==> config.mk <==
export PLATFORM = ihp-sg13g2
export DESIGN_NAME = trig_capture_ctrl
export DESIGN_NICKNAME = d
export VERILOG_FILES = /design/src/rtl/trig_capture_ctrl.sv
export SDC_FILE = /design/constraint.sdc
export NUM_CORES = 1
export LEC_CHECK = 0
export BUFFER_PORTS_ARGS = -buffer_cell sg13g2_buf_2
export CORE_MARGIN = 25
export CORE_UTILIZATION = 55
export CTS_CLUSTER_DIAMETER = 80
export CTS_CLUSTER_SIZE = 5
export DETAILED_ROUTE_END_ITERATION = 10
export PLACE_DENSITY = 0.81
export SLEW_MARGIN = 20
export SYNTH_ARGS = -nofsm -noshare
export SYNTH_HDL_FRONTEND = slang
export SYNTH_SLANG_ARGS = --single-unit
export TNS_END_PERCENT = 1
==> constraint.sdc <==
create_clock -name clk -period 1.85 [get_ports clk]
set_input_delay 0.185 -clock clk [delete_from_list [all_inputs] [get_ports clk]]
set_output_delay 0.185 -clock clk [all_outputs]
set_load 0.02 [all_outputs]
==> src/rtl/trig_capture_ctrl.sv <==
// Trigger-qualified capture controller: streams registered ADC samples into a
// circular sample RAM and freezes it once the post-trigger window is full.
module trig_capture_ctrl #(
  parameter int ADDR_W = 17,
  parameter int DEPTH  = 10000
) (
  input  logic              clk,
  input  logic              reset_n,
  input  logic [7:0]        sample_in,
  input  logic              arm,
  input  logic              force_trig,
  input  logic [7:0]        trig_level,
  input  logic              trig_slope,
  input  logic [ADDR_W-1:0] pre_len,
  output logic [7:0]        write_data_out,
  output logic [ADDR_W-1:0] address,
  output logic              write,
  output logic              cs,
  output logic              busy,
  output logic              done,
  output logic [ADDR_W-1:0] trig_addr,
  output logic [ADDR_W-1:0] start_addr
);

  typedef enum logic [2:0] {IDLE, PRE, WAIT, POST, DONE} state_t;

  localparam logic [ADDR_W-1:0] LAST = ADDR_W'(DEPTH - 1);

  state_t            state;
  logic [7:0]        prev;
  logic [ADDR_W-1:0] count;
  logic [ADDR_W-1:0] pre_lat;

  logic [ADDR_W-1:0] addr_inc;
  logic [ADDR_W-1:0] count_inc;
  logic [ADDR_W-1:0] post_len;
  logic [ADDR_W-1:0] pre_clamp;
  logic [ADDR_W-1:0] start_calc;
  logic              pre_full;
  logic              post_full;
  logic              trig_hit;

  // NOTE: every always_comb output gets a value on every path, so no latches form.
  always_comb begin
    addr_inc   = (address == LAST) ? '0 : address + 1'b1;
    count_inc  = count + 1'b1;
    post_len   = LAST - pre_lat;
    pre_clamp  = (pre_len >= ADDR_W'(DEPTH)) ? LAST : pre_len;
    pre_full   = (count_inc >= pre_lat);
    post_full  = (count_inc >= post_len);
    // Wrap-safe (address - pre_lat) mod DEPTH without relying on 2^N truncation.
    start_calc = (address >= pre_lat) ? address - pre_lat
                                      : LAST - (pre_lat - address) + 1'b1;
    trig_hit   = force_trig;
    if (trig_slope) begin
      if (prev < trig_level && write_data_out >= trig_level) trig_hit = 1'b1;
    end else begin
      if (prev > trig_level && write_data_out <= trig_level) trig_hit = 1'b1;
    end
  end

  // NOTE: sequential state uses non-blocking assignments so every register
  // samples the pre-edge values of all the others.
  always_ff @(posedge clk or negedge reset_n) begin
    if (!reset_n) begin
      state          <= IDLE;
      write_data_out <= '0;
      address        <= '0;
      write          <= 1'b0;
      cs             <= 1'b0;
      busy           <= 1'b0;
      done           <= 1'b0;
      trig_addr      <= '0;
      start_addr     <= '0;
      prev           <= '0;
      count          <= '0;
      pre_lat        <= '0;
    end else begin
      write_data_out <= sample_in;
      case (state)
        IDLE, DONE: begin
          if (arm) begin
            state   <= PRE;
            address <= '0;
            done    <= 1'b0;
            busy    <= 1'b1;
            write   <= 1'b1;
            cs      <= 1'b1;
            pre_lat <= pre_clamp;
            count   <= '0;
          end
        end
        PRE: begin
          prev    <= write_data_out;
          address <= addr_inc;
          count   <= count_inc;
          if (pre_full) state <= WAIT;
        end
        WAIT: begin
          prev <= write_data_out;
          if (trig_hit) begin
            trig_addr  <= address;
            start_addr <= start_calc;
            count      <= '0;
            if (post_len == '0) begin
              // Full pre-trigger window: the trigger sample is the last write.
              state <= DONE;
              busy  <= 1'b0;
              write <= 1'b0;
              cs    <= 1'b0;
              done  <= 1'b1;
            end else begin
              state   <= POST;
              address <= addr_inc;
            end
          end else begin
            address <= addr_inc;
          end
        end
        POST: begin
          prev  <= write_data_out;
          count <= count_inc;
          if (post_full) begin
            state <= DONE;
            busy  <= 1'b0;
            write <= 1'b0;
            cs    <= 1'b0;
            done  <= 1'b1;
          end else begin
            address <= addr_inc;
          end
        end
        default: state <= IDLE;
      endcase
    end
  end

endmodule

==> results of run 1 <==
==> Yosys cell counts <==
library cell	count	share of area
a21o_1	36	0.031
a21oi_1	76	0.047
a21oi_2	5	0.0049
a221oi_1	34	0.033
a22oi_1	35	0.026
and2_1	21	0.013
and2_2	1	0.00074
and3_1	10	0.0086
and3_2	2	0.0017
and4_1	7	0.0069
buf_1	67	0.033
buf_16	1	0.0031
buf_2	21	0.013
buf_4	5	0.0049
buf_8	6	0.0096
dfrbpq_1	103	0.34
inv_1	73	0.027
mux2_1	15	0.018
nand2_1	104	0.051
nand2_2	1	0.00074
nand2b_1	34	0.021
nand3_1	49	0.030
nand3b_1	13	0.011
nand4_1	20	0.015
nor2_1	78	0.038
nor2b_1	26	0.016
nor3_1	33	0.020
nor3_2	1	0.0011
nor4_1	21	0.016
nor4_2	4	0.0059
o21ai_1	143	0.088
or2_1	13	0.0080
or3_1	3	0.0026
or4_1	8	0.0079
xnor2_1	33	0.032
xor2_1	11	0.011
==> metal layers <==
layer | wire length, um | vias up | track usage
Metal1 | - | 4796 | -
Metal2 | 20000 | 4650 | 0.304
Metal3 | 17500 | 664 | 0.180
Metal4 | 3930 | 23 | 0.00472
Metal5 | 176 | - | 0
==> final timing paths <==
| check | start | endpoint | depth (start not counted) | slack [ns] |
|---|---|---|---|---|
| min | pre_len[0] | pre_lat[0] | 3 | 0.04 |
| min reg2reg | trig_addr[8] | trig_addr[8] | 2 | 0.28 |
| max reg2reg | pre_lat[5] | start_addr[13] | 15 | -0.26 |
| max in group asynchronous | reset_n | prev[0] | 3 | 1.18 |
| max | pre_lat[5] | start_addr[13] | 15 | -0.26 |
| min in group asynchronous | reset_n | pre_lat[2] | 1 | 0.13 |
==> sequential cells by signal (all words and copies together), names as in the netlist <==
name,count
address,17
busy,1
count,17
done,1
pre_lat,14
prev,8
start_addr,17
state,3
trig_addr,17
write_data_out,8
==> logic make-up after synthesis <==
group	synth area share
multiplexers	0.0185
XOR/XNOR	0.0433
AND/OR/NAND/NOR	0.276
flip-flops	0.342
AO/OA/AOI/OAI	0.230
buffers and inverters	0.0905
==> area by class of cell <==
type / count / area, um^2 / area share
Multi-Input combinational cell: 837 / 8510 / 0.447
Sequential cell: 103 / 5060 / 0.266
Clock buffer: 23 / 793 / 0.0417
Clock inverter: 9 / 49.0 / 0.00257
Inverter: 73 / 397 / 0.0209
Timing Repair Buffer: 478 / 4230 / 0.222
==> report_power, final <==
part,internal (mW),switching [mW]
logic,1.99,2.50
clock network,1.35,0.714
registers,3.77,0.285
total,7.10,3.49
==> per-stage QoR <==
stage          instances  instance area [um^2]  setup WS (ns)  hold slack (ns)  utilization
2_1_floorplan       1113                 14700         -0.102            0.217            -
3_3_place_gp        1450                 17500         -0.192            0.272        0.677
3_5_place_dp        1450                 17500         -0.248            0.277        0.677
4_1_cts             1513                 18700         -0.189           0.0205        0.724
5_1_grt             1523                 19000         -0.360           0.0211        0.734
6_report            1523                 19000         -0.257           0.0442        0.734
==> what timing repair did <==
| action | CTS | global route |
|---|---|---|
| pin swaps | 10 | 38 |
| setup buffers | 23 | 10 |
| hold endpoints to repair | 8 | 0 |
| gates resized for setup | 15 | 37 |
| hold buffers | 8 | 0 |
| endpoints found under the setup margin | 63 | 73 |
==> worst min-delay path: cells and delay by family <==
family	cells	cell delay, ns
AO/OA/AOI/OAI	1	0.04
buffers and inverters	2	0.09
==> impl_metrics.env, run 1 <==
export IMPL_worstPathMaxFanout=8
export IMPL_worst_pin_slew_ns=0.414
export IMPL_ant_nets=0
export IMPL_layout_common_cells="buf_1 (294), buf_2 (151), o21ai_1 (143), nand2_1 (103), dfrbpq_1 (97)"
export IMPL_start_util=0.569
export IMPL_critical_path_buf_inv_count=5
export IMPL_cts_tree="done"
export IMPL_relSlewSlack=0.835
export IMPL_end_kind="flip-flop"
export IMPL_ys_types=36
export IMPL_hp_class="in -> reg"
export IMPL_routed_wl_um=41600
export IMPL_min_period_over_period=1.14
export IMPL_post_route_min_period_ns=2.11
export IMPL_n_antenna_cell=0
export IMPL_pin_count=101
export IMPL_port_buffers=100
export IMPL_skew_ns=0.0158
export IMPL_clkLatencyLatePin_ns=0.31
export IMPL_status="complete, but fails checks"
export IMPL_final_common_cell="buf_1"
export IMPL_power_mw=10.6
export IMPL_postSynthCellCount=1113
export IMPL_place_congestion=0.585
export IMPL_start_kind="flip-flop"
export IMPL_dieArea_um2=45700
export IMPL_hold_violations=0
export IMPL_yosysWarnings=1
export IMPL_nWellTaps=0
export IMPL_peakVddDrop_uv=8670
export IMPL_critPathSlowestCell="a221oi_1"
export IMPL_grt_max_degree=17
export IMPL_cp_top_family="compound AO/OA/AOI/OAI gates"
export IMPL_track_usage=0.119
export IMPL_p_leak_nw=573
export IMPL_viasPerCell=6.65
export IMPL_core_area_um2=25900
export IMPL_area_growth_pct=29.1
export IMPL_crit_chain="buf_2 -> buf_8 -> nand3b_1 -> buf_1 -> nor2_1 -> a221oi_1 -> a21o_1 -> a221oi_1 -> nor4_1 -> buf_1 -> a221oi_1 -> buf_1 -> nand3_1 -> a22oi_1 -> nand2_1"
export IMPL_grt_pass1_wl_um=63300
export IMPL_fin_nets=1548
export IMPL_die_x_um=214
export IMPL_die_h_um=214
export IMPL_critical_path_max_stage_delay_ns=0.23
export IMPL_violations="fanout limit, setup timing"
export IMPL_syn_nets=1151
export IMPL_cts_sinks=103
export IMPL_required_ns=2.04
export IMPL_drt_iter0_drc=928
export IMPL_firstDrtPassIters=5
export IMPL_fmax_mhz=475
export IMPL_h_tree_depth=4
export IMPL_yosysSeqAreaShare=0.342
export IMPL_rsz0062_at_grt="true"
export IMPL_cts_buffers_inserted=17
export IMPL_power_density_nw_per_um2=557
export IMPL_maxCapViolCount=0
export IMPL_ys_seq_elements=103
export IMPL_vias=10100
export IMPL_dp_hpwl_um=31500
export IMPL_num_rows=42
export IMPL_wire_per_inst_um=27.3
export IMPL_grt_overflow=0
export IMPL_syn_mean_instance_area_um2=13.2
export IMPL_fanout_violations=1
export IMPL_antenna_found_initial=0
export IMPL_layout_drive_gt1_share=0.159
export IMPL_final_max_slew_viol_count=0
export IMPL_syn_area_um2=14700
export IMPL_drc=0
export IMPL_grt_pass1_vias=9416
export IMPL_clockRootBuffer="buf_8"
export IMPL_setup_ws_ns=-0.257
export IMPL_setup_viol=73
export IMPL_cts_clk_slew_worst_paths_ns=0.03
export IMPL_fillers=1171
export IMPL_crit_type="reg -> reg"
export IMPL_ctsLongestPathBuffers=2
export IMPL_crit_arrival_ns=2.30
export IMPL_fin_tns_setup_ns=-11.10
(Power assumes the default switching activity.)
==> inputs of run 2 (changes only) <==
--- a/config.mk
+++ b/config.mk
@@ -12,6 +12,7 @@
 export CTS_CLUSTER_SIZE = 5
 export DETAILED_ROUTE_END_ITERATION = 10
 export PLACE_DENSITY = 0.81
+export RECOVER_POWER = 25
 export SLEW_MARGIN = 20
 export SYNTH_ARGS = -nofsm -noshare
 export SYNTH_HDL_FRONTEND = slang
==> run 2 against run 1 <==
  * The run still ends with fanout limit, setup timing unresolved
  * Clock-buffer cell count unchanged
  * Combinational power about the same
  * Clock skew hardly changed
  * Critical path depth unchanged
  * Die area is the same
  * Power about the same
  * Critical path type unchanged
  * Largest cell class unchanged
==> impl_metrics.env, run 2 (synthesis gave the netlist of run 1 again) <==
export IMPL_status="complete, but fails checks"
export IMPL_violations="fanout limit, setup timing"
export IMPL_viasPerCell=6.67
export IMPL_switching_share=0.330
export IMPL_num_rows=42
export IMPL_drt_iter0_drc=923
export IMPL_critical_path_max_stage_delay_ns=0.23
export IMPL_critical_path_buf_inv_count=5
export IMPL_nWellTaps=0
export IMPL_ctsLongestPathBuffers=2
export IMPL_peakVddDrop_uv=8680
export IMPL_wl_metal2_um=20300
export IMPL_final_max_slew_viol_count=0
export IMPL_layout_drive_gt1_share=0.156
export IMPL_grt_pass1_wl_um=63300
export IMPL_setup_viol=73
export IMPL_fin_tns_setup_ns=-10.58
export IMPL_clockRootBuffer="buf_8"
export IMPL_power_mw=10.6
export IMPL_die_x_um=214
export IMPL_die_h_um=214
export IMPL_post_route_min_period_ns=2.10
export IMPL_area_growth_pct=29.0
export IMPL_power_density_nw_per_um2=557
export IMPL_crit_arrival_ns=2.29
export IMPL_cp_top_family="compound AO/OA/AOI/OAI gates"
export IMPL_port_buffers=100
export IMPL_place_congestion=0.585
export IMPL_antenna_found_initial=0
export IMPL_layout_common_cells="buf_1 (298), buf_2 (147), o21ai_1 (143), nand2_1 (103), dfrbpq_1 (97)"
export IMPL_start_kind="flip-flop"
export IMPL_wl_metal4_um=3620
export IMPL_dp_hpwl_um=31500
export IMPL_fanout_violations=1
export IMPL_fin_cells=1523
export IMPL_internal_power_mw=7.10
export IMPL_final_common_cell="buf_1"
export IMPL_h_tree_depth=4
export IMPL_firstDrtPassIters=5
export IMPL_dp_cells=1450
export IMPL_utilization=0.734
export IMPL_drc=0
export IMPL_start_util=0.569
export IMPL_fin_nets=1548
export IMPL_grt_overflow=0
export IMPL_clkPwrFrac=0.195
export IMPL_n_antenna_cell=0
export IMPL_p_sw_mw=3.49
export IMPL_cts_sinks=103
export IMPL_combPwrFrac=0.423
export IMPL_vias=10200
export IMPL_end_kind="flip-flop"
export IMPL_routed_wl_um=41600
export IMPL_cts_buffers_inserted=17
export IMPL_rsz0062_at_grt="true"
export IMPL_power_frac_seq=0.382
export IMPL_ant_nets=0
export IMPL_core_area_um2=25900
export IMPL_skew_ns=0.0155
export IMPL_track_usage=0.119
export IMPL_critPathSlowestCell="a221oi_1"
export IMPL_wl_metal3_um=17600
export IMPL_worstPathMaxFanout=8
export IMPL_wire_per_inst_um=27.3
export IMPL_maxCapViolCount=0
export IMPL_p_leak_nw=573
export IMPL_grt_pass1_vias=9416
export IMPL_crit_type="reg -> reg"
export IMPL_required_ns=2.04
export IMPL_pin_count=101
export IMPL_clkLatencyLatePin_ns=0.31
export IMPL_worst_pin_slew_ns=0.423
export IMPL_min_period_over_period=1.14
export IMPL_hold_violations=0
export IMPL_dieArea_um2=45700
export IMPL_hp_class="in -> reg"
export IMPL_cts_clk_slew_worst_paths_ns=0.03
export IMPL_fillers=1170
export IMPL_relSlewSlack=0.831
export IMPL_setup_ws_ns=-0.251
export IMPL_crit_chain="buf_2 -> buf_8 -> nand3b_1 -> buf_1 -> nor2_1 -> a221oi_1 -> a21o_1 -> a221oi_1 -> nor4_1 -> buf_1 -> a221oi_1 -> buf_1 -> nand3_1 -> a22oi_1 -> nand2_1"
export IMPL_fmax_mhz=476
export IMPL_cts_tree="done"
export IMPL_grt_max_degree=17
## run 2: cell count changes in the layout (fill, tap and decap cells not counted)
cell / previous run / this run
buf_1: 294 / 298
buf_2: 151 / 147
## run 2: area by class of cell
| class | count | area (um^2) | area share |
|---|---|---|---|
| Timing Repair Buffer | 478 | 4220 | 0.222 |
| Clock buffer | 23 | 793 | 0.0417 |
| Sequential cell | 103 | 5060 | 0.266 |
| Inverter | 73 | 397 | 0.0209 |
| Clock inverter | 9 | 49.0 | 0.00258 |
| Multi-Input combinational cell | 837 | 8510 | 0.447 |
## run 2: power by group through the flow
| stage | registers, mW | clock network [mW] | logic, mW |
|---|---|---|---|
| after floorplan | 4.17 | 0 | 2.45 |
| after global placement | 4.04 | 0 | 4.05 |
| after detailed placement | 4.06 | 0 | 4.16 |
| final | 4.05 | 2.06 | 4.48 |
| after global routing | 4.10 | 2.17 | 4.85 |
| after CTS | 4.04 | 2.07 | 4.26 |
## run 2: path summary, 6_finish.rpt
path	startpoint	end	slack (ns)	cells after the start
hold reg to reg	trig_addr[8]	trig_addr[8]	0.28	2
setup reg to reg	pre_lat[5]	start_addr[13]	-0.25	15
max in group asynchronous	reset_n	pre_lat[3]	1.05	3
setup / recovery	pre_lat[5]	start_addr[13]	-0.25	15
hold / removal	pre_len[0]	pre_lat[0]	0.04	3
min in group asynchronous	reset_n	pre_lat[2]	0.22	1
## run 2: timing repair
action,in CTS,in global routing
hold endpoints to repair,8,0
gates resized for setup,15,37
pin swaps,10,38
endpoints found under the setup margin,63,73
setup buffers,23,10
hold buffers,8,0
## run 2: worst min-delay path, stage by stage
cell	delay, ns
buf_2	0.06
inv_1	0.03
a22oi_1	0.04
## run 2: per-layer routing
metal	part of all wire	GRT usage	up-vias
Metal1	-	-	4797
Metal2	0.49	0.304	4676
Metal3	0.42	0.180	658
Metal4	0.087	0.00472	20
Metal5	0.0025	0	-
## run 2: through the flow
step	area (um^2)	hold slack, ns	setup WS (ns)
after floorplan	14700	0.217	-0.102
after global placement	17500	0.272	-0.192
after detailed placement	17500	0.277	-0.248
after CTS	18700	0.0205	-0.189
after global routing	19000	0.0211	-0.360
final	19000	0.0442	-0.251
==> inputs of run 3 (changes only) <==
--- a/config.mk
+++ b/config.mk
@@ -7,11 +7,11 @@
 export LEC_CHECK = 0
 export BUFFER_PORTS_ARGS = -buffer_cell sg13g2_buf_2
 export CORE_MARGIN = 25
-export CORE_UTILIZATION = 55
+export CORE_UTILIZATION = 60
 export CTS_CLUSTER_DIAMETER = 80
 export CTS_CLUSTER_SIZE = 5
 export DETAILED_ROUTE_END_ITERATION = 10
-export PLACE_DENSITY = 0.81
+export PLACE_DENSITY = 0.92
 export RECOVER_POWER = 25
 export SLEW_MARGIN = 20
 export SYNTH_ARGS = -nofsm -noshare
==> constraint.sdc (replaced) <==
create_clock -name clk -period 2.25 [get_ports clk]
set_input_delay 0.225 -clock clk [delete_from_list [all_inputs] [get_ports clk]]
set_output_delay 0.225 -clock clk [all_outputs]
set_load 0.02 [all_outputs]
==> run 3 against run 2 <==
  * Largest cell class unchanged
  * Via count down 3.0%
  * The run still ends with fanout limit, setup timing unresolved
  * Die area down 6.4%
  * Worst hold slack better by 0.041 ns
==> impl_metrics.env, run 3 (synthesis gave the netlist of run 1 again) <==
export IMPL_place_congestion=0.562
export IMPL_fin_nets=1325
export IMPL_grt_pass1_vias=8570
export IMPL_track_usage=0.118
export IMPL_fillers=1071
export IMPL_maxCapViolCount=0
export IMPL_p_leak_nw=578
export IMPL_routed_wl_um=40600
export IMPL_cp_top_family="simple AND/OR/NAND/NOR gates"
export IMPL_worst_pin_slew_ns=0.418
export IMPL_final_common_cell="o21ai_1"
export IMPL_multi_input_area_um2=8460
export IMPL_critPathSlowestCell="dfrbpq_1"
export IMPL_layout_common_cells="o21ai_1 (143), buf_2 (119), buf_1 (118), nand2_1 (103), dfrbpq_1 (98)"
export IMPL_crit_chain="nor2b_1 -> nor3_1 -> nor4_1 -> or4_1 -> and3_1 -> a221oi_1 -> buf_2 -> o21ai_1 -> a221oi_1 -> buf_2 -> buf_1 -> buf_1 -> nand2_1 -> a221oi_1"
export IMPL_crit_arrival_ns=2.43
export IMPL_relSlewSlack=0.833
export IMPL_grt_pass1_wl_um=58800
export IMPL_area_growth_pct=15.0
export IMPL_firstDrtPassIters=5
export IMPL_clkLatencyLatePin_ns=0.31
export IMPL_cts_clk_slew_worst_paths_ns=0.03
export IMPL_vias=9842
export IMPL_cts_sinks=103
export IMPL_final_max_slew_viol_count=0
export IMPL_die_h_um=207
export IMPL_grt_overflow=0
export IMPL_pin_count=101
export IMPL_antenna_found_initial=0
export IMPL_status="complete, but fails checks"
export IMPL_n_antenna_cell=0
export IMPL_start_util=0.610
export IMPL_viasPerCell=7.61
export IMPL_power_mw=8.24
export IMPL_cts_buffers_inserted=17
export IMPL_core_area_um2=24200
export IMPL_fin_cells=1294
export IMPL_power_density_nw_per_um2=486
export IMPL_grt_max_degree=17
export IMPL_wire_per_inst_um=31.4
export IMPL_drt_iter0_drc=1265
export IMPL_ctsLongestPathBuffers=2
export IMPL_hp_class="in -> reg"
export IMPL_required_ns=2.40
export IMPL_fanout_violations=1
export IMPL_post_route_min_period_ns=2.27
export IMPL_layout_drive_gt1_share=0.141
export IMPL_port_buffers=100
export IMPL_final_area_um2=16900
export IMPL_num_rows=41
export IMPL_rsz0062_at_grt="true"
export IMPL_setup_viol=3
export IMPL_dp_cells=1242
export IMPL_worstPathMaxFanout=6
export IMPL_nWellTaps=0
export IMPL_min_period_over_period=1.01
export IMPL_peakVddDrop_uv=11600
export IMPL_violations="fanout limit, setup timing"
export IMPL_drc=0
export IMPL_dieArea_um2=42700
export IMPL_setup_ws_ns=-0.0248
export IMPL_critical_path_buf_inv_count=4
export IMPL_die_x_um=207
export IMPL_dpl_cell_area_um2=15700
export IMPL_fmax_mhz=440
export IMPL_crit_top_cell="a221oi_1"
export IMPL_critical_path_max_stage_delay_ns=0.22
export IMPL_clockRootBuffer="buf_8"
export IMPL_h_tree_depth=4
export IMPL_skew_ns=0.00959
export IMPL_ant_nets=0
export IMPL_start_kind="flip-flop"
export IMPL_regArea_um2=5050
export IMPL_hold_violations=0
export IMPL_dp_hpwl_um=28100
export IMPL_cts_tree="done"
export IMPL_crit_type="reg -> reg"
export IMPL_end_kind="flip-flop"
## run 3: tightest hold or removal path, delay by kind of cell
kind	cells	cell delay, ns
compound gates	1	0.05
buf+inv	2	0.09
## run 3: path summary, 6_finish.rpt
path	start	to	slack, ns	depth (start not counted)
worst min-delay path	pre_len[1]	pre_lat[1]	0.09	3
min in group asynchronous	reset_n	start_addr[0]	0.25	1
worst max register to register	write_data_out[2]	address[8]	-0.02	14
worst max-delay path	write_data_out[2]	address[8]	-0.02	14
max in group asynchronous	reset_n	address[12]	1.23	4
worst min register to register	start_addr[4]	start_addr[4]	0.29	2
## run 3: what timing repair did
item,CTS,global route
resized for setup,3,41
pin swaps,2,23
hold buffers,8,0
setup endpoints to repair,13,62
endpoints found under the hold margin,8,0
setup buffers,3,17
## run 3: layout make-up
cell class	instances	share of cell area
clock buffers	17	0.0442
clock inverters	9	0.00289
inverters	73	0.0236
multi-input cells	837	0.499
flip-flops and latches	103	0.298
repair buffers	255	0.132
## run 3: power breakdown
part	internal, mW	switching, mW
clock network	1.08	0.579
registers	3.10	0.272
logic	1.29	1.93
## run 3: metrics by stage
stage | utilization | worst slack, ns | TNS [ns] | hold WS [ns]
finish | 0.701 | -0.0248 | -0.0350 | 0.0855
floorplan | - | 0.227 | 0 | 0.257
global placement | 0.649 | 0.0502 | 0 | 0.271
CTS | 0.688 | 0.00488 | 0 | 0.0792
detailed placement | 0.649 | -0.111 | -0.740 | 0.276
global route | 0.701 | -0.142 | -1.19 | 0.0547
## run 3: metal layers
metal / wire [um] / up-vias / global-route usage
Metal5: 317 / - / 0.00107
Metal4: 6210 / 59 / 0.0208
Metal3: 15100 / 967 / 0.158
Metal2: 19000 / 4469 / 0.312
Metal1: - / 4347 / -
